$ cat src/rtl/sc_statemachine_player_if.sv
// ============================================================================
// sc_statemachine_player_if
// Button inputs and lane/strobe outputs of the player-control state machine.
// Revision: 1.0
// ============================================================================
`default_nettype none

interface sc_statemachine_player_if #(
  parameter int POS_WIDTH = 8
);
  logic                 SC_STATEMACHINE_PLAYER_startButton_InLow;
  logic                 SC_STATEMACHINE_PLAYER_leftButton_InLow;
  logic                 SC_STATEMACHINE_PLAYER_rightButton_InLow;
  logic                 SC_STATEMACHINE_PLAYER_enable_InHigh;
  logic                 SC_STATEMACHINE_PLAYER_clear_OutLow;
  logic [1:0]           SC_STATEMACHINE_PLAYER_shiftselection_Out;
  logic                 SC_STATEMACHINE_PLAYER_move_OutHigh;
  logic [POS_WIDTH-1:0] SC_STATEMACHINE_PLAYER_position_Out;
  logic                 SC_STATEMACHINE_PLAYER_atLeft_OutHigh;
  logic                 SC_STATEMACHINE_PLAYER_atRight_OutHigh;

  modport master (
    output SC_STATEMACHINE_PLAYER_startButton_InLow,
    output SC_STATEMACHINE_PLAYER_leftButton_InLow,
    output SC_STATEMACHINE_PLAYER_rightButton_InLow,
    output SC_STATEMACHINE_PLAYER_enable_InHigh,
    input  SC_STATEMACHINE_PLAYER_clear_OutLow,
    input  SC_STATEMACHINE_PLAYER_shiftselection_Out,
    input  SC_STATEMACHINE_PLAYER_move_OutHigh,
    input  SC_STATEMACHINE_PLAYER_position_Out,
    input  SC_STATEMACHINE_PLAYER_atLeft_OutHigh,
    input  SC_STATEMACHINE_PLAYER_atRight_OutHigh
  );

  modport slave (
    input  SC_STATEMACHINE_PLAYER_startButton_InLow,
    input  SC_STATEMACHINE_PLAYER_leftButton_InLow,
    input  SC_STATEMACHINE_PLAYER_rightButton_InLow,
    input  SC_STATEMACHINE_PLAYER_enable_InHigh,
    output SC_STATEMACHINE_PLAYER_clear_OutLow,
    output SC_STATEMACHINE_PLAYER_shiftselection_Out,
    output SC_STATEMACHINE_PLAYER_move_OutHigh,
    output SC_STATEMACHINE_PLAYER_position_Out,
    output SC_STATEMACHINE_PLAYER_atLeft_OutHigh,
    output SC_STATEMACHINE_PLAYER_atRight_OutHigh
  );
endinterface

`default_nettype wire

$ cat src/rtl/sc_statemachine_player.sv
// ============================================================================
// sc_statemachine_player
// Player lane control: button presses to one-hot lane moves with auto-repeat.
// Revision: 1.0
// ============================================================================
`default_nettype none

module sc_statemachine_player #(
  parameter int POS_WIDTH     = 8,
  parameter int INIT_POS      = 3,
  parameter int REPEAT_DELAY  = 12_500_000,
  parameter int REPEAT_PERIOD = 5_000_000
) (
  input  logic                   SC_STATEMACHINE_PLAYER_CLOCK_50,
  input  logic                   SC_STATEMACHINE_PLAYER_RESET_InLow,
  sc_statemachine_player_if.slave bus
);

  localparam int C_CNT_MAXVAL = (REPEAT_DELAY > REPEAT_PERIOD) ? REPEAT_DELAY : REPEAT_PERIOD;
  localparam int C_CW         = $clog2(C_CNT_MAXVAL + 1);

  localparam logic [C_CW-1:0]      C_DELAY    = C_CW'(REPEAT_DELAY);
  localparam logic [C_CW-1:0]      C_PERIOD   = C_CW'(REPEAT_PERIOD);
  localparam logic [C_CW-1:0]      C_CNT_SAT  = {C_CW{1'b1}};
  localparam logic [POS_WIDTH-1:0] C_INIT_POS = {{(POS_WIDTH-1){1'b0}}, 1'b1} << INIT_POS;

  typedef enum logic [2:0] {
    S_RESET        = 3'd0,
    S_START        = 3'd1,
    S_IDLE         = 3'd2,
    S_INIT         = 3'd3,
    S_LEFT         = 3'd4,
    S_RIGHT        = 3'd5,
    S_HOLD         = 3'd6,
    S_WAIT_RELEASE = 3'd7
  } state_t;

  state_t                r_state;
  state_t                w_next;
  logic [POS_WIDTH-1:0]  r_position;
  logic [C_CW-1:0]       r_cnt;
  logic                  r_period_phase;
  logic                  r_dir_left;

  logic       w_start, w_left_raw, w_right_raw, w_en, w_left, w_right;
  logic       w_released, w_at_left, w_at_right, w_expired, w_opposite;
  logic [C_CW-1:0] w_thr;
  logic       w_clear_n, w_move;
  logic [1:0] w_shift;

  assign w_start     = ~bus.SC_STATEMACHINE_PLAYER_startButton_InLow;
  assign w_left_raw  = ~bus.SC_STATEMACHINE_PLAYER_leftButton_InLow;
  assign w_right_raw = ~bus.SC_STATEMACHINE_PLAYER_rightButton_InLow;
  assign w_en        = bus.SC_STATEMACHINE_PLAYER_enable_InHigh;
  assign w_left      = w_left_raw & w_en;
  assign w_right     = w_right_raw & w_en;
  assign w_released  = ~w_start & ~w_left_raw & ~w_right_raw;
  assign w_at_left   = r_position[POS_WIDTH-1];
  assign w_at_right  = r_position[0];
  assign w_thr       = r_period_phase ? C_PERIOD : C_DELAY;
  assign w_expired   = (r_cnt >= w_thr);
  assign w_opposite  = r_dir_left ? w_right_raw : w_left_raw;

  always_comb begin
    w_next    = r_state;
    w_clear_n = 1'b1;
    w_shift   = 2'b11;
    w_move    = 1'b0;
    case (r_state)
      S_RESET: w_next = S_START;
      S_START: w_next = S_IDLE;
      S_IDLE: begin
        if (w_start)                      w_next = S_INIT;
        else if (w_left && w_right)       w_next = S_WAIT_RELEASE;
        else if (w_left && !w_at_left)    w_next = S_LEFT;
        else if (w_right && !w_at_right)  w_next = S_RIGHT;
        else if (w_left || w_right)       w_next = S_WAIT_RELEASE;
      end
      S_INIT: begin
        w_clear_n = 1'b0;
        w_next    = S_WAIT_RELEASE;
      end
      S_LEFT: begin
        w_shift = 2'b01;
        w_move  = 1'b1;
        w_next  = S_HOLD;
      end
      S_RIGHT: begin
        w_shift = 2'b10;
        w_move  = 1'b1;
        w_next  = S_HOLD;
      end
      S_HOLD: begin
        if (w_released)
          w_next = S_IDLE;
        else if (w_start || w_opposite || !w_en)
          w_next = S_WAIT_RELEASE;
        else if ((REPEAT_DELAY != 0) && w_expired) begin
          // At an edge the threshold still expires, but the counter just restarts
          if (r_dir_left && !w_at_left)        w_next = S_LEFT;
          else if (!r_dir_left && !w_at_right) w_next = S_RIGHT;
        end
      end
      S_WAIT_RELEASE: if (w_released) w_next = S_IDLE;
      default: w_next = S_IDLE;
    endcase
  end

  always_ff @(posedge SC_STATEMACHINE_PLAYER_CLOCK_50 or negedge SC_STATEMACHINE_PLAYER_RESET_InLow) begin
    if (!SC_STATEMACHINE_PLAYER_RESET_InLow) begin
      r_state        <= S_RESET;
      r_position     <= C_INIT_POS;
      r_cnt          <= '0;
      r_period_phase <= 1'b0;
      r_dir_left     <= 1'b0;
    end else begin
      r_state <= w_next;
      case (r_state)
        S_IDLE: r_period_phase <= 1'b0;
        S_INIT: r_position <= C_INIT_POS;
        S_LEFT: begin
          if (!w_at_left) r_position <= {r_position[POS_WIDTH-2:0], 1'b0};
          r_dir_left <= 1'b1;
          r_cnt      <= '0;
        end
        S_RIGHT: begin
          if (!w_at_right) r_position <= {1'b0, r_position[POS_WIDTH-1:1]};
          r_dir_left <= 1'b0;
          r_cnt      <= '0;
        end
        S_HOLD: begin
          if (w_expired)             r_cnt <= '0;
          else if (r_cnt != C_CNT_SAT) r_cnt <= r_cnt + C_CW'(1);
          if (w_next == S_LEFT || w_next == S_RIGHT) r_period_phase <= 1'b1;
        end
        default: ;
      endcase
    end
  end

  assign bus.SC_STATEMACHINE_PLAYER_clear_OutLow       = w_clear_n;
  assign bus.SC_STATEMACHINE_PLAYER_shiftselection_Out = w_shift;
  assign bus.SC_STATEMACHINE_PLAYER_move_OutHigh       = w_move;
  assign bus.SC_STATEMACHINE_PLAYER_position_Out       = r_position;
  assign bus.SC_STATEMACHINE_PLAYER_atLeft_OutHigh     = w_at_left;
  assign bus.SC_STATEMACHINE_PLAYER_atRight_OutHigh    = w_at_right;

endmodule

`default_nettype wire

$ cat src/flat_wrapper.sv
// flat-port wrapper written by rule: the top's interface ports become plain ports
module sc_statemachine_player_flat 
#(
  parameter int POS_WIDTH     = 8,
  parameter int INIT_POS      = 3,
  parameter int REPEAT_DELAY  = 12_500_000,
  parameter int REPEAT_PERIOD = 5_000_000
)
  (SC_STATEMACHINE_PLAYER_CLOCK_50, SC_STATEMACHINE_PLAYER_RESET_InLow, bus_SC_STATEMACHINE_PLAYER_startButton_InLow, bus_SC_STATEMACHINE_PLAYER_leftButton_InLow, bus_SC_STATEMACHINE_PLAYER_rightButton_InLow, bus_SC_STATEMACHINE_PLAYER_enable_InHigh, bus_SC_STATEMACHINE_PLAYER_clear_OutLow, bus_SC_STATEMACHINE_PLAYER_shiftselection_Out, bus_SC_STATEMACHINE_PLAYER_move_OutHigh, bus_SC_STATEMACHINE_PLAYER_position_Out, bus_SC_STATEMACHINE_PLAYER_atLeft_OutHigh, bus_SC_STATEMACHINE_PLAYER_atRight_OutHigh);
  sc_statemachine_player_if #(.POS_WIDTH(POS_WIDTH)) bus_i ();
  input  logic SC_STATEMACHINE_PLAYER_CLOCK_50;
  input  logic SC_STATEMACHINE_PLAYER_RESET_InLow;
  input wire logic [$bits(bus_i.SC_STATEMACHINE_PLAYER_startButton_InLow)-1:0] bus_SC_STATEMACHINE_PLAYER_startButton_InLow;
  input wire logic [$bits(bus_i.SC_STATEMACHINE_PLAYER_leftButton_InLow)-1:0] bus_SC_STATEMACHINE_PLAYER_leftButton_InLow;
  input wire logic [$bits(bus_i.SC_STATEMACHINE_PLAYER_rightButton_InLow)-1:0] bus_SC_STATEMACHINE_PLAYER_rightButton_InLow;
  input wire logic [$bits(bus_i.SC_STATEMACHINE_PLAYER_enable_InHigh)-1:0] bus_SC_STATEMACHINE_PLAYER_enable_InHigh;
  output wire logic [$bits(bus_i.SC_STATEMACHINE_PLAYER_clear_OutLow)-1:0] bus_SC_STATEMACHINE_PLAYER_clear_OutLow;
  output wire logic [$bits(bus_i.SC_STATEMACHINE_PLAYER_shiftselection_Out)-1:0] bus_SC_STATEMACHINE_PLAYER_shiftselection_Out;
  output wire logic [$bits(bus_i.SC_STATEMACHINE_PLAYER_move_OutHigh)-1:0] bus_SC_STATEMACHINE_PLAYER_move_OutHigh;
  output wire logic [$bits(bus_i.SC_STATEMACHINE_PLAYER_position_Out)-1:0] bus_SC_STATEMACHINE_PLAYER_position_Out;
  output wire logic [$bits(bus_i.SC_STATEMACHINE_PLAYER_atLeft_OutHigh)-1:0] bus_SC_STATEMACHINE_PLAYER_atLeft_OutHigh;
  output wire logic [$bits(bus_i.SC_STATEMACHINE_PLAYER_atRight_OutHigh)-1:0] bus_SC_STATEMACHINE_PLAYER_atRight_OutHigh;
  assign bus_i.SC_STATEMACHINE_PLAYER_startButton_InLow = bus_SC_STATEMACHINE_PLAYER_startButton_InLow;
  assign bus_i.SC_STATEMACHINE_PLAYER_leftButton_InLow = bus_SC_STATEMACHINE_PLAYER_leftButton_InLow;
  assign bus_i.SC_STATEMACHINE_PLAYER_rightButton_InLow = bus_SC_STATEMACHINE_PLAYER_rightButton_InLow;
  assign bus_i.SC_STATEMACHINE_PLAYER_enable_InHigh = bus_SC_STATEMACHINE_PLAYER_enable_InHigh;
  assign bus_SC_STATEMACHINE_PLAYER_clear_OutLow = bus_i.SC_STATEMACHINE_PLAYER_clear_OutLow;
  assign bus_SC_STATEMACHINE_PLAYER_shiftselection_Out = bus_i.SC_STATEMACHINE_PLAYER_shiftselection_Out;
  assign bus_SC_STATEMACHINE_PLAYER_move_OutHigh = bus_i.SC_STATEMACHINE_PLAYER_move_OutHigh;
  assign bus_SC_STATEMACHINE_PLAYER_position_Out = bus_i.SC_STATEMACHINE_PLAYER_position_Out;
  assign bus_SC_STATEMACHINE_PLAYER_atLeft_OutHigh = bus_i.SC_STATEMACHINE_PLAYER_atLeft_OutHigh;
  assign bus_SC_STATEMACHINE_PLAYER_atRight_OutHigh = bus_i.SC_STATEMACHINE_PLAYER_atRight_OutHigh;
  sc_statemachine_player #(.POS_WIDTH(POS_WIDTH), .INIT_POS(INIT_POS), .REPEAT_DELAY(REPEAT_DELAY), .REPEAT_PERIOD(REPEAT_PERIOD)) u_core (.SC_STATEMACHINE_PLAYER_CLOCK_50(SC_STATEMACHINE_PLAYER_CLOCK_50), .SC_STATEMACHINE_PLAYER_RESET_InLow(SC_STATEMACHINE_PLAYER_RESET_InLow), .bus(bus_i));
endmodule
$ cat config.mk
export PLATFORM = asap7
export DESIGN_NAME = sc_statemachine_player_flat
export DESIGN_NICKNAME = d
export VERILOG_FILES = /design/src/rtl/sc_statemachine_player_if.sv /design/src/rtl/sc_statemachine_player.sv /design/src/flat_wrapper.sv
export SDC_FILE = /design/constraint.sdc
export NUM_CORES = 1
export LEC_CHECK = 0
export ABC_CLOCK_PERIOD_IN_PS = 760
export BUFFER_PORTS_ARGS = -buffer_cell BUFx2_ASAP7_75t_R
export CORE_MARGIN = 2.5
export CORE_UTILIZATION = 50
export CORNER = TC
export CTS_CLUSTER_SIZE = 10
export DETAILED_ROUTE_END_ITERATION = 16
export GPL_TIMING_DRIVEN = 0
export PLACE_DENSITY = 0.7
export REMOVE_ABC_BUFFERS = 1
export SLEW_MARGIN = 40
export SYNTH_ARGS = -nofsm -noshare
export SYNTH_HDL_FRONTEND = slang
export SYNTH_SLANG_ARGS = --single-unit
$ cat constraint.sdc
# times in ps, capacitances in fF
create_clock -name SC_STATEMACHINE_PLAYER_CLOCK_50 -period 760 [get_ports SC_STATEMACHINE_PLAYER_CLOCK_50]
set_input_delay 114 -clock SC_STATEMACHINE_PLAYER_CLOCK_50 [delete_from_list [all_inputs] [get_ports SC_STATEMACHINE_PLAYER_CLOCK_50]]
set_output_delay 114 -clock SC_STATEMACHINE_PLAYER_CLOCK_50 [all_outputs]
set_load 0.5 [all_outputs]
; Word-level counts from Yosys, hierarchy flattened
; Cells that the tools add are included.
[op_classes]
n_bitwise = 7
n_addsub = 1
n_reduce_logical = 24
n_lt_le_gt_ge = 1
n_eq_ne = 14
mux = 26
[ops]
columns = cell, n
row1 = $mux 24, 3
row2 = $pmux 24 s2, 1
row3 = $mux 3, 11
row4 = $add 24x1->24 const B, 1
row5 = $ge 24x24->1, 1
row6 = $ne 24x24->1 const B, 1
row7 = $pmux 8 s3, 1
row8 = $pmux 3 s7, 1
row9 = $eq 3x3->1 const B, 6
row10 = $mux 8, 2
row11 = $reduce_and 2->1, 4
row12 = $eq 3x2->1 const B, 2
row13 = $reduce_bool 2->1, 3
row14 = $logic_and 1x1->1, 5
row15 = $and 1x1->1, 4
row16 = $logic_not 1->1, 4
row17 = $logic_or 1x1->1, 4
row18 = $mux 1, 4
row19 = $ne 2x2->1 const B, 2
row20 = $pmux 1 s2, 2
row21 = $pmux 2 s2, 1
row22 = $eq 3x1->1 const B, 1
row23 = $logic_not 3->1, 1
row24 = $ne 3x1->1 const B, 1
row25 = other kinds (5), 7
[word_totals]
register_bits = 37
output_inout_bits = 14
in_bits = 6
elab_cells = 80

; Longest topological paths before layout
; Gate-level depths: netlist of run 1.
[depth]
ltp_word = 13
ltp_mapped = 9
ltp_nobuf = 7

; Worst setup path after synthesis of run 1
; Ideal clock, no wire load.
[synth_path]
kind = register to register
start = reg u_core.r_state[2]
end = reg u_core.r_cnt[17]
required_ps = 741.5
path_stages_with_launch = 9
path_buffers = 2
setup_slack_ps = 396.6
synth_period_minus_slack_ps = 363.4
arrival_time_ps = 344.9
setup_time_ps = 18.5
cell_sequence = DFFASRHQNx1 > BUFx6f > OR2x2 > OR5x1 > BUFx6f > OR5x1 > OR4x1 > XOR2x2 > AND2x4
[synth_via]
elab_chain_cells = 4
elab_cells_between_ends = 8
classes_between = 4 x eq/ne / 1 x mux / 3 x reduce/logical
[synth_lines]
columns = element, line
row1 = from (decl), sc_statemachine_player.sv:38  ; state_t r_state;
row2 = from (signal assigned), sc_statemachine_player.sv:117  ; r_state <= w_next;
row3 = $eq 3x3->1, sc_statemachine_player.sv:118  ; case (r_state)
row4 = $reduce_or 2->1 (no source line), n/a
row5 = $reduce_bool 2->1 (no source line), n/a
row6 = $reduce_and 2->1 (no source line), n/a
row7 = to (signal assigned), sc_statemachine_player.sv:133  ; else if (r_cnt != C_CNT_SAT) r_cnt <= r_cnt + C_CW'(1);
row8 = to (decl), sc_statemachine_player.sv:41  ; logic [C_CW-1:0] r_cnt;
; Several ways; a longest one is shown, not always the timed one.
; A chain may end at the register's enable or synchronous reset.

; Worst setup path after layout of run 1
[layout_path]
start = reg u_core.r_state[0]
end = reg u_core.r_cnt[17]
; Same word-level chain as after synthesis.

==> impl_metrics.prom, run 1 <==
# TYPE chip_impl_metric gauge
chip_impl_metric{name="dr_total_vias",unit=""} 2342
chip_impl_metric{name="setup_tns",unit="ps"} 0
chip_impl_metric{name="hold_ws",unit="ps"} 61.2
chip_impl_metric{name="required",unit="ps"} 801
chip_impl_info{name="synth_largest_area_cell",value="DFFASRHQNx1_ASAP7_75t_R"} 1
chip_impl_metric{name="placedInstanceArea",unit="sq um"} 38.3
chip_impl_metric{name="clkPwrFrac",unit=""} 0.202
chip_impl_metric{name="fin_util",unit=""} 0.580
chip_impl_metric{name="die_h",unit="um"} 13.3
chip_impl_metric{name="netlist-cell-type-count",unit=""} 36
chip_impl_metric{name="worst_ir_drop_vdd",unit="V"} 0.00100
chip_impl_metric{name="routed_wire_length_per_instance",unit="um"} 1.74
chip_impl_metric{name="numClockSinks",unit=""} 37
chip_impl_metric{name="max_freq",unit="MHz"} 2300
chip_impl_metric{name="globalRouteOverflowTotal",unit=""} 0
chip_impl_metric{name="cts_inserted_buffers",unit=""} 5
chip_impl_metric{name="r2r_cells",unit=""} 6
chip_impl_metric{name="synth_sequential_area_ratio",unit=""} 0.405
chip_impl_metric{name="sum_of_net_half_perimeters_after_detailed_placement",unit="um"} 459
chip_impl_metric{name="timing.critical_path.buf_inv",unit=""} 0
chip_impl_metric{name="power.sequential.fraction",unit=""} 0.419
chip_impl_metric{name="critPathArrivalTime",unit="ps"} 476
chip_impl_metric{name="finish.instance_area",unit="sq um"} 38.8
chip_impl_metric{name="worstMarginPinSlew",unit="ps"} 167
chip_impl_metric{name="number_of_register_bits_inferred_by_synthesis",unit=""} 37
chip_impl_metric{name="cts-htree-levels",unit=""} 2
chip_impl_metric{name="layout_worst_path_cycle_share",unit=""} 0.572
chip_impl_info{name="status",value="complete, no violations"} 1
chip_impl_metric{name="num_rows",unit=""} 30
chip_impl_metric{name="sequential_cell_area",unit="sq um"} 14.0
chip_impl_metric{name="via_count_of_the_first_global_routing_pass",unit=""} 2290
chip_impl_metric{name="multiInputGateArea",unit="sq um"} 18.3
chip_impl_metric{name="drv_cap",unit=""} 0
chip_impl_metric{name="syn_area",unit="sq um"} 34.7
chip_impl_metric{name="relSlewSlack",unit=""} 0.478
chip_impl_info{name="worst_hold_path_type",value="reg -> reg"} 1
chip_impl_metric{name="place.port_buffers",unit=""} 19
chip_impl_metric{name="flow.area_growth_from_synthesis",unit="%"} 12.0
chip_impl_metric{name="die-area",unit="sq um"} 178
chip_impl_info{name="grt_setup_unrepaired",value="no"} 1
chip_impl_metric{name="final-max-slew-violation-count",unit=""} 0
chip_impl_metric{name="cts.path.max_buffers",unit=""} 2
chip_impl_info{name="timing.setup.critical_path_class",value="reg -> reg"} 1
chip_impl_metric{name="async_flop_share",unit=""} 1.00
chip_impl_metric{name="synth.yosys.warnings",unit=""} 1
chip_impl_info{name="cp_startpoint_kind",value="flop"} 1
chip_impl_metric{name="combinationalPowerShare",unit=""} 0.379
chip_impl_info{name="tritoncts",value="done"} 1
chip_impl_metric{name="post_route_cells_drive_above_1_share",unit=""} 0.301
chip_impl_metric{name="fin_crit",unit="ps"} 435
chip_impl_metric{name="p_sw",unit="mW"} 0.0573
chip_impl_metric{name="power.density",unit="nW/um^2"} 3870
chip_impl_metric{name="rrSetupSlack",unit="ps"} 325
chip_impl_metric{name="p_leak",unit="nW"} 28.8
chip_impl_metric{name="hold_path_depth",unit=""} 1
chip_impl_metric{name="post_cts_resized",unit=""} 0
chip_impl_metric{name="layout.nets",unit=""} 306
chip_impl_metric{name="crit_path_max_fanout",unit=""} 11
chip_impl_metric{name="grt_pass1_wl",unit="um"} 1050
chip_impl_metric{name="synth_cells",unit=""} 251
chip_impl_info{name="cpMaxStageDelayCell",value="DFFASRHQNx1_ASAP7_75t_R"} 1
chip_impl_metric{name="io_pins",unit=""} 20
chip_impl_metric{name="ctsHoldBuffers",unit=""} 0
chip_impl_metric{name="initial_core_util",unit=""} 0.518
chip_impl_metric{name="chipWidth",unit="um"} 13.3
chip_impl_metric{name="finalSetupViolations",unit=""} 0
chip_impl_metric{name="core_area",unit="sq um"} 66.9
chip_impl_metric{name="worst_skew_pair.late_latency",unit="ps"} 53
chip_impl_info{name="min_delay_worst_endpoint",value="u_core.r_cnt[23]$_DFFE_PN0P_"} 1
chip_impl_metric{name="first_iter_violations",unit=""} 51
chip_impl_info{name="synth.area.top_cells",value="DFFASRHQNx1_ASAP7_75t_R, NAND2x1_ASAP7_75t_R, OR2x2_ASAP7_75t_R"} 1
chip_impl_info{name="timing.critical_path.cells",value="NOR2x1 -> OR5x1 -> OR5x1 -> OR4x1 -> XOR2x2 -> AND2x4"} 1
chip_impl_info{name="r2r-start",value="u_core.r_state[0]$_DFF_PN0_"} 1
chip_impl_metric{name="detailedPlace.worstSlack",unit="ps"} 330
chip_impl_info{name="regToRegEndpoint",value="u_core.r_cnt[17]$_DFFE_PN0P_"} 1
chip_impl_metric{name="gp_congestion",unit=""} 0.539
chip_impl_metric{name="drtPass1Iterations",unit=""} 3
chip_impl_info{name="critical_path.endpoint_type",value="flop"} 1
chip_impl_metric{name="cts.repair_timing.setup_buffer_count",unit=""} 0
chip_impl_metric{name="ant_nets",unit=""} 0
chip_impl_metric{name="yosys.area.top_type_share",unit=""} 0.405
chip_impl_info{name="most_used_cell_cp",value="OR5x1_ASAP7_75t_R"} 1
chip_impl_metric{name="fin_ws",unit="ps"} 325
chip_impl_metric{name="grt_max_degree",unit=""} 38
chip_impl_info{name="layout.cells.most_common_list",value="DFFASRHQNx1_ASAP7_75t_R, TIEHIx1_ASAP7_75t_R, INVx1_ASAP7_75t_R, BUFx2_ASAP7_75t_R, NAND2x1_ASAP7_75t_R"} 1
chip_impl_metric{name="gr-usage-all-layers",unit=""} 0.0437
chip_impl_metric{name="clock-skew-final",unit="ps"} 6.07
chip_impl_info{name="min_from",value="u_core.r_cnt[23]$_DFFE_PN0P_"} 1
chip_impl_metric{name="layout.filler_cells",unit=""} 377
chip_impl_metric{name="total_wire_length_after_detailed_routing",unit="um"} 624
chip_impl_metric{name="p_int",unit="mW"} 0.0929
chip_impl_metric{name="synthesis.area_per_instance",unit="sq um"} 0.138
chip_impl_info{name="yosys_most_used_dff",value="DFFASRHQNx1_ASAP7_75t_R"} 1
chip_impl_metric{name="drcViolationCount",unit=""} 0
chip_impl_info{name="cts_root_buffer",value="BUFx2_ASAP7_75t_R"} 1
chip_impl_metric{name="vias_per_cell",unit=""} 6.52
chip_impl_info{name="critical_path.top_delay_family",value="simple AND/OR/NAND/NOR gates"} 1
chip_impl_metric{name="crit_path_max_incr_delay",unit="ps"} 106
chip_impl_metric{name="antennaDiodeCount",unit=""} 0
chip_impl_metric{name="power.switching_fraction",unit=""} 0.382
chip_impl_metric{name="clk_transition_reported_paths",unit="ps"} 33
chip_impl_metric{name="hold_violations_final",unit=""} 0
power groups by stage:
stage / logic (mW) / clock network [mW] / registers [mW]
finish: 0.0570 / 0.0303 / 0.0630
global route: 0.0605 / 0.0328 / 0.0639
detailed placement: 0.0568 / 0 / 0.0644
CTS: 0.0572 / 0.0312 / 0.0630
floorplan: 0.0473 / 0 / 0.0626
global placement: 0.0564 / 0 / 0.0643
cell usage after synthesis, drive strengths merged (2+ instances only):
| master | n |
|---|---|
| OR2 | 18 |
| NOR2 | 4 |
| AO21 | 15 |
| AND3 | 16 |
| XOR2 | 6 |
| XNOR2 | 4 |
| OA21 | 11 |
| AND2 | 14 |
| DFFASRHQN | 37 |
| OAI22 | 2 |
| BUF | 13 |
| OR3 | 15 |
| OA211 | 4 |
| AO22 | 2 |
| OAI21 | 8 |
| AO32 | 2 |
| INV | 26 |
| AOI21 | 4 |
| AND4 | 2 |
| OR5 | 4 |
| OA22 | 5 |
| NAND2 | 20 |
| OR4 | 9 |
| NOR3 | 2 |
worst max path at each step:
stage / from / endpoint / slack (ps) / depth (start not counted)
floorplan: u_core.r_state[0]$_DFF_PN0_ / u_core.r_cnt[17]$_DFFE_PN0P_ / 363 / 6
global placement: u_core.r_state[0]$_DFF_PN0_ / u_core.r_cnt[17]$_DFFE_PN0P_ / 330 / 6
detailed placement: u_core.r_state[0]$_DFF_PN0_ / u_core.r_cnt[17]$_DFFE_PN0P_ / 330 / 6
CTS: u_core.r_state[0]$_DFF_PN0_ / u_core.r_cnt[17]$_DFFE_PN0P_ / 325 / 6
global route: u_core.r_state[0]$_DFF_PN0_ / u_core.r_cnt[17]$_DFFE_PN0P_ / 313 / 6
finish: u_core.r_state[0]$_DFF_PN0_ / u_core.r_cnt[17]$_DFFE_PN0P_ / 325 / 6
registers in the layout, summed over array words and instances (netlist names):
name and cells:
u_core.r_dir_left 1, u_core.r_state 3, u_core.r_cnt 24, u_core.bus.SC_STATEMACHINE_PLAYER_position_Out 8, u_core.r_period_phase 1
kinds of logic after synthesis:
kind of cell    synth area share
buf+inv                   0.0652
other cells              0.00126
xor+xnor                  0.0463
flops                      0.405
simple gates               0.288
compound gates             0.195
routing by layer:
| metal | up-vias | share of wire | routed length, um | track usage |
|---|---|---|---|---|
| M1 | 923 | - | - | - |
| M7 | - | 0 | 0 | 0 |
| M3 | 85 | 0.53 | 328 | 0.0909 |
| M5 | 0 | 0.032 | 20 | 0.0152 |
| M6 | 0 | 0 | 0 | 0 |
| M2 | 1310 | 0.36 | 223 | 0.0871 |
| M4 | 24 | 0.083 | 52 | 0.0186 |
layout make-up:
type,count,area share
tie cells,37,0.0417
multi-input cells,174,0.472
repair buffers,19,0.0357
flip-flops and latches,37,0.361
clock buffers,6,0.0146
well taps,60,0.0451
inverters,26,0.0293
per-stage QoR:
stage / cells / power [mW]
after floorplan: 274 / 0.110
after global placement: 353 / 0.121
after detailed placement: 353 / 0.121
after CTS: 359 / 0.151
after global routing: 359 / 0.157
final: 359 / 0.150
Power figures use the tool's default switching activity.
==> run 2, diff against run 1 <==
--- a/config.mk
+++ b/config.mk
@@ -5,7 +5,7 @@
 export SDC_FILE = /design/constraint.sdc
 export NUM_CORES = 1
 export LEC_CHECK = 0
-export ABC_CLOCK_PERIOD_IN_PS = 760
+export ABC_CLOCK_PERIOD_IN_PS = 435
 export BUFFER_PORTS_ARGS = -buffer_cell BUFx2_ASAP7_75t_R
 export CORE_MARGIN = 2.5
 export CORE_UTILIZATION = 50
==> constraint.sdc (replaced) <==
# times in ps, capacitances in fF
create_clock -name SC_STATEMACHINE_PLAYER_CLOCK_50 -period 435 [get_ports SC_STATEMACHINE_PLAYER_CLOCK_50]
set_input_delay 65.25 -clock SC_STATEMACHINE_PLAYER_CLOCK_50 [delete_from_list [all_inputs] [get_ports SC_STATEMACHINE_PLAYER_CLOCK_50]]
set_output_delay 65.25 -clock SC_STATEMACHINE_PLAYER_CLOCK_50 [all_outputs]
set_load 0.5 [all_outputs]
==> run 2 against run 1 <==
First-iteration DRC count decreased by 29%. Flip-flop and latch count unchanged. Fmax increased by 5.1%. Utilization increased by 0.13 points. Critical path depth unchanged. Combinational power increased by 84%. Setup slack got worse by 300 ps. Routed wire length increased by 0.80%. Sequential power increased by 68%.
==> impl_metrics.prom, run 2 (synthesized netlist as in run 1, its figures left out) <==
# TYPE chip_impl_metric gauge
chip_impl_info{name="status",value="complete, no violations"} 1
chip_impl_metric{name="via_count_of_the_first_global_routing_pass",unit=""} 2294
chip_impl_metric{name="layout.nets",unit=""} 307
chip_impl_metric{name="worst_skew_pair.late_latency",unit="ps"} 53
chip_impl_metric{name="hold_violations_final",unit=""} 0
chip_impl_metric{name="setup_tns",unit="ps"} 0
chip_impl_metric{name="place.port_buffers",unit=""} 19
chip_impl_metric{name="drtPass1Iterations",unit=""} 3
chip_impl_metric{name="routed_wire_length_per_instance",unit="um"} 1.75
chip_impl_metric{name="power.density",unit="nW/um^2"} 6790
chip_impl_metric{name="p_leak",unit="nW"} 28.9
chip_impl_info{name="cts_root_buffer",value="BUFx2_ASAP7_75t_R"} 1
chip_impl_metric{name="grt_max_degree",unit=""} 38
chip_impl_metric{name="drv_cap",unit=""} 0
chip_impl_info{name="critical_path.endpoint_type",value="flop"} 1
chip_impl_metric{name="initial_core_util",unit=""} 0.518
chip_impl_metric{name="die-area",unit="sq um"} 178
chip_impl_info{name="grt_setup_unrepaired",value="no"} 1
chip_impl_metric{name="ant_nets",unit=""} 0
chip_impl_metric{name="worstMarginPinSlew",unit="ps"} 167
chip_impl_metric{name="dr_total_vias",unit=""} 2333
chip_impl_metric{name="post_route_cells_drive_above_1_share",unit=""} 0.303
chip_impl_info{name="regToRegEndpoint",value="u_core.r_cnt[17]$_DFFE_PN0P_"} 1
chip_impl_metric{name="die_h",unit="um"} 13.3
chip_impl_info{name="r2r-start",value="u_core.r_state[1]$_DFF_PN0_"} 1
chip_impl_metric{name="core_area",unit="sq um"} 66.9
chip_impl_info{name="cp_startpoint_kind",value="flop"} 1
chip_impl_metric{name="gr-usage-all-layers",unit=""} 0.0440
chip_impl_metric{name="detailedPlace.worstSlack",unit="ps"} 5.06
chip_impl_metric{name="required",unit="ps"} 473
chip_impl_metric{name="crit_path_max_fanout",unit=""} 9
chip_impl_metric{name="rrSetupSlack",unit="ps"} 22
chip_impl_metric{name="placedInstanceArea",unit="sq um"} 38.3
chip_impl_info{name="worst_hold_path_type",value="in -> async"} 1
chip_impl_metric{name="total_wire_length_after_detailed_routing",unit="um"} 629
chip_impl_metric{name="r2r_cells",unit=""} 6
chip_impl_metric{name="drcViolationCount",unit=""} 0
chip_impl_metric{name="final-max-slew-violation-count",unit=""} 0
chip_impl_metric{name="chipWidth",unit="um"} 13.3
chip_impl_metric{name="cts-htree-levels",unit=""} 2
chip_impl_metric{name="numClockSinks",unit=""} 37
chip_impl_metric{name="placedCellCount",unit=""} 353
chip_impl_metric{name="critPathArrivalTime",unit="ps"} 451
chip_impl_metric{name="clk_transition_reported_paths",unit="ps"} 34
chip_impl_metric{name="io_pins",unit=""} 20
chip_impl_metric{name="finish.instance_area",unit="sq um"} 38.9
chip_impl_info{name="top_register",value="u_core.r_cnt"} 1
chip_impl_metric{name="fin_crit",unit="ps"} 413
chip_impl_metric{name="max_freq",unit="MHz"} 2420
chip_impl_metric{name="finalSetupViolations",unit=""} 0
chip_impl_metric{name="fin_ws",unit="ps"} 21.6
chip_impl_metric{name="flow.area_growth_from_synthesis",unit="%"} 12.2
chip_impl_info{name="layout.cells.most_common_list",value="DFFASRHQNx1_ASAP7_75t_R, TIEHIx1_ASAP7_75t_R, INVx1_ASAP7_75t_R, BUFx2_ASAP7_75t_R, NAND2x1_ASAP7_75t_R"} 1
chip_impl_metric{name="cts_inserted_buffers",unit=""} 5
chip_impl_metric{name="largest_register_ff_count",unit=""} 24
chip_impl_metric{name="grt_pass1_wl",unit="um"} 1050
chip_impl_metric{name="first_iter_violations",unit=""} 36
chip_impl_metric{name="gp_congestion",unit=""} 0.539
chip_impl_metric{name="relSlewSlack",unit=""} 0.477
chip_impl_metric{name="globalRouteOverflowTotal",unit=""} 0
chip_impl_info{name="setup.worst_path.start",value="u_core.r_state[1]$_DFF_PN0_"} 1
chip_impl_metric{name="layout_worst_path_cycle_share",unit=""} 0.950
chip_impl_metric{name="final-instance-count-excl-fill",unit=""} 360
chip_impl_metric{name="cts.path.max_buffers",unit=""} 2
chip_impl_metric{name="sum_of_net_half_perimeters_after_detailed_placement",unit="um"} 459
chip_impl_metric{name="antennaDiodeCount",unit=""} 0
chip_impl_info{name="timing.setup.critical_path_class",value="reg -> reg"} 1
chip_impl_metric{name="clock-skew-final",unit="ps"} 6.29
chip_impl_metric{name="num_rows",unit=""} 30
chip_impl_metric{name="worst_ir_drop_vdd",unit="V"} 0.00175
chip_impl_info{name="timing.critical_path.to",value="u_core.r_cnt[17]$_DFFE_PN0P_"} 1
chip_impl_metric{name="vias_per_cell",unit=""} 6.48
chip_impl_info{name="tritoncts",value="done"} 1
-- run 2: cell count changes in the layout (fill, tap and decap cells not counted), sizes merged --
cell	change
BUF	+1
-- run 2: metal layers --
metal	global-route usage	wire length (um)	vias up
M4	0.0186	53	24
M2	0.0877	224	1295
M6	0	0	0
M3	0.0914	329	89
M1	-	-	925
M5	0.0156	21	0
M7	0	0	-
-- run 2: per-stage QoR --
step / utilization / hold slack (ps) / power (mW)
finish: 0.581 / 36.9 / 0.264
floorplan: - / 38.6 / 0.192
detailed placement: 0.572 / 63.9 / 0.212
global route: 0.581 / 38.7 / 0.277
CTS: 0.581 / 38.8 / 0.267
global placement: 0.572 / 61.9 / 0.211
-- run 2: worst min path at each step --
stage | startpoint | endpoint | slack [ps] | cells after the start
2_1_floorplan | SC_STATEMACHINE_PLAYER_RESET_InLow | asynchronous set/reset pin | 39 | 0
3_3_place_gp | u_core.r_cnt[23]$_DFFE_PN0P_ | u_core.r_cnt[23]$_DFFE_PN0P_ | 62 | 1
3_5_place_dp | u_core.r_cnt[23]$_DFFE_PN0P_ | u_core.r_cnt[23]$_DFFE_PN0P_ | 64 | 1
4_1_cts | SC_STATEMACHINE_PLAYER_RESET_InLow | u_core.r_cnt[16]$_DFFE_PN0P_ | 39 | 1
5_1_grt | SC_STATEMACHINE_PLAYER_RESET_InLow | u_core.r_cnt[16]$_DFFE_PN0P_ | 39 | 1
6_report | SC_STATEMACHINE_PLAYER_RESET_InLow | u_core.r_cnt[16]$_DFFE_PN0P_ | 37 | 1
-- run 2: repair_timing --
item | 4_1_cts | 5_1_grt
endpoints found under the setup margin | 1 | 0
endpoints found under the hold margin | 0 | 0
hold buffers | 0 | 0
setup buffers | 1 | 0
resized for setup | 0 | 0
-- run 2: critical path, cell delays in order, from the launching register on --
cell	delay [ps]
DFFASRHQNx1_ASAP7_75t_R	94
NOR2x1_ASAP7_75t_R	40
OR5x1_ASAP7_75t_R	80
OR5x1_ASAP7_75t_R	74
OR4x1_ASAP7_75t_R	53
XOR2x2_ASAP7_75t_R	39
AND2x4_ASAP7_75t_R	18
-- run 2: power by group --
group	leakage, nW	switching (mW)	internal (mW)	total (mW)
clock network	0.648	0.0314	0.0214	0.0528
logic	22.7	0.0524	0.0529	0.105
registers	5.63	0.0169	0.0893	0.106
-- run 2: area by class of cell --
class | instances | area, sq um
clock buffers | 6 | 0.569
fillers | 377 | 28.0
inverters | 26 | 1.14
multi-input cells | 174 | 18.3
flip-flops and latches | 37 | 14.0
well taps | 60 | 1.75
tie cells | 37 | 1.62
repair buffers | 20 | 1.47
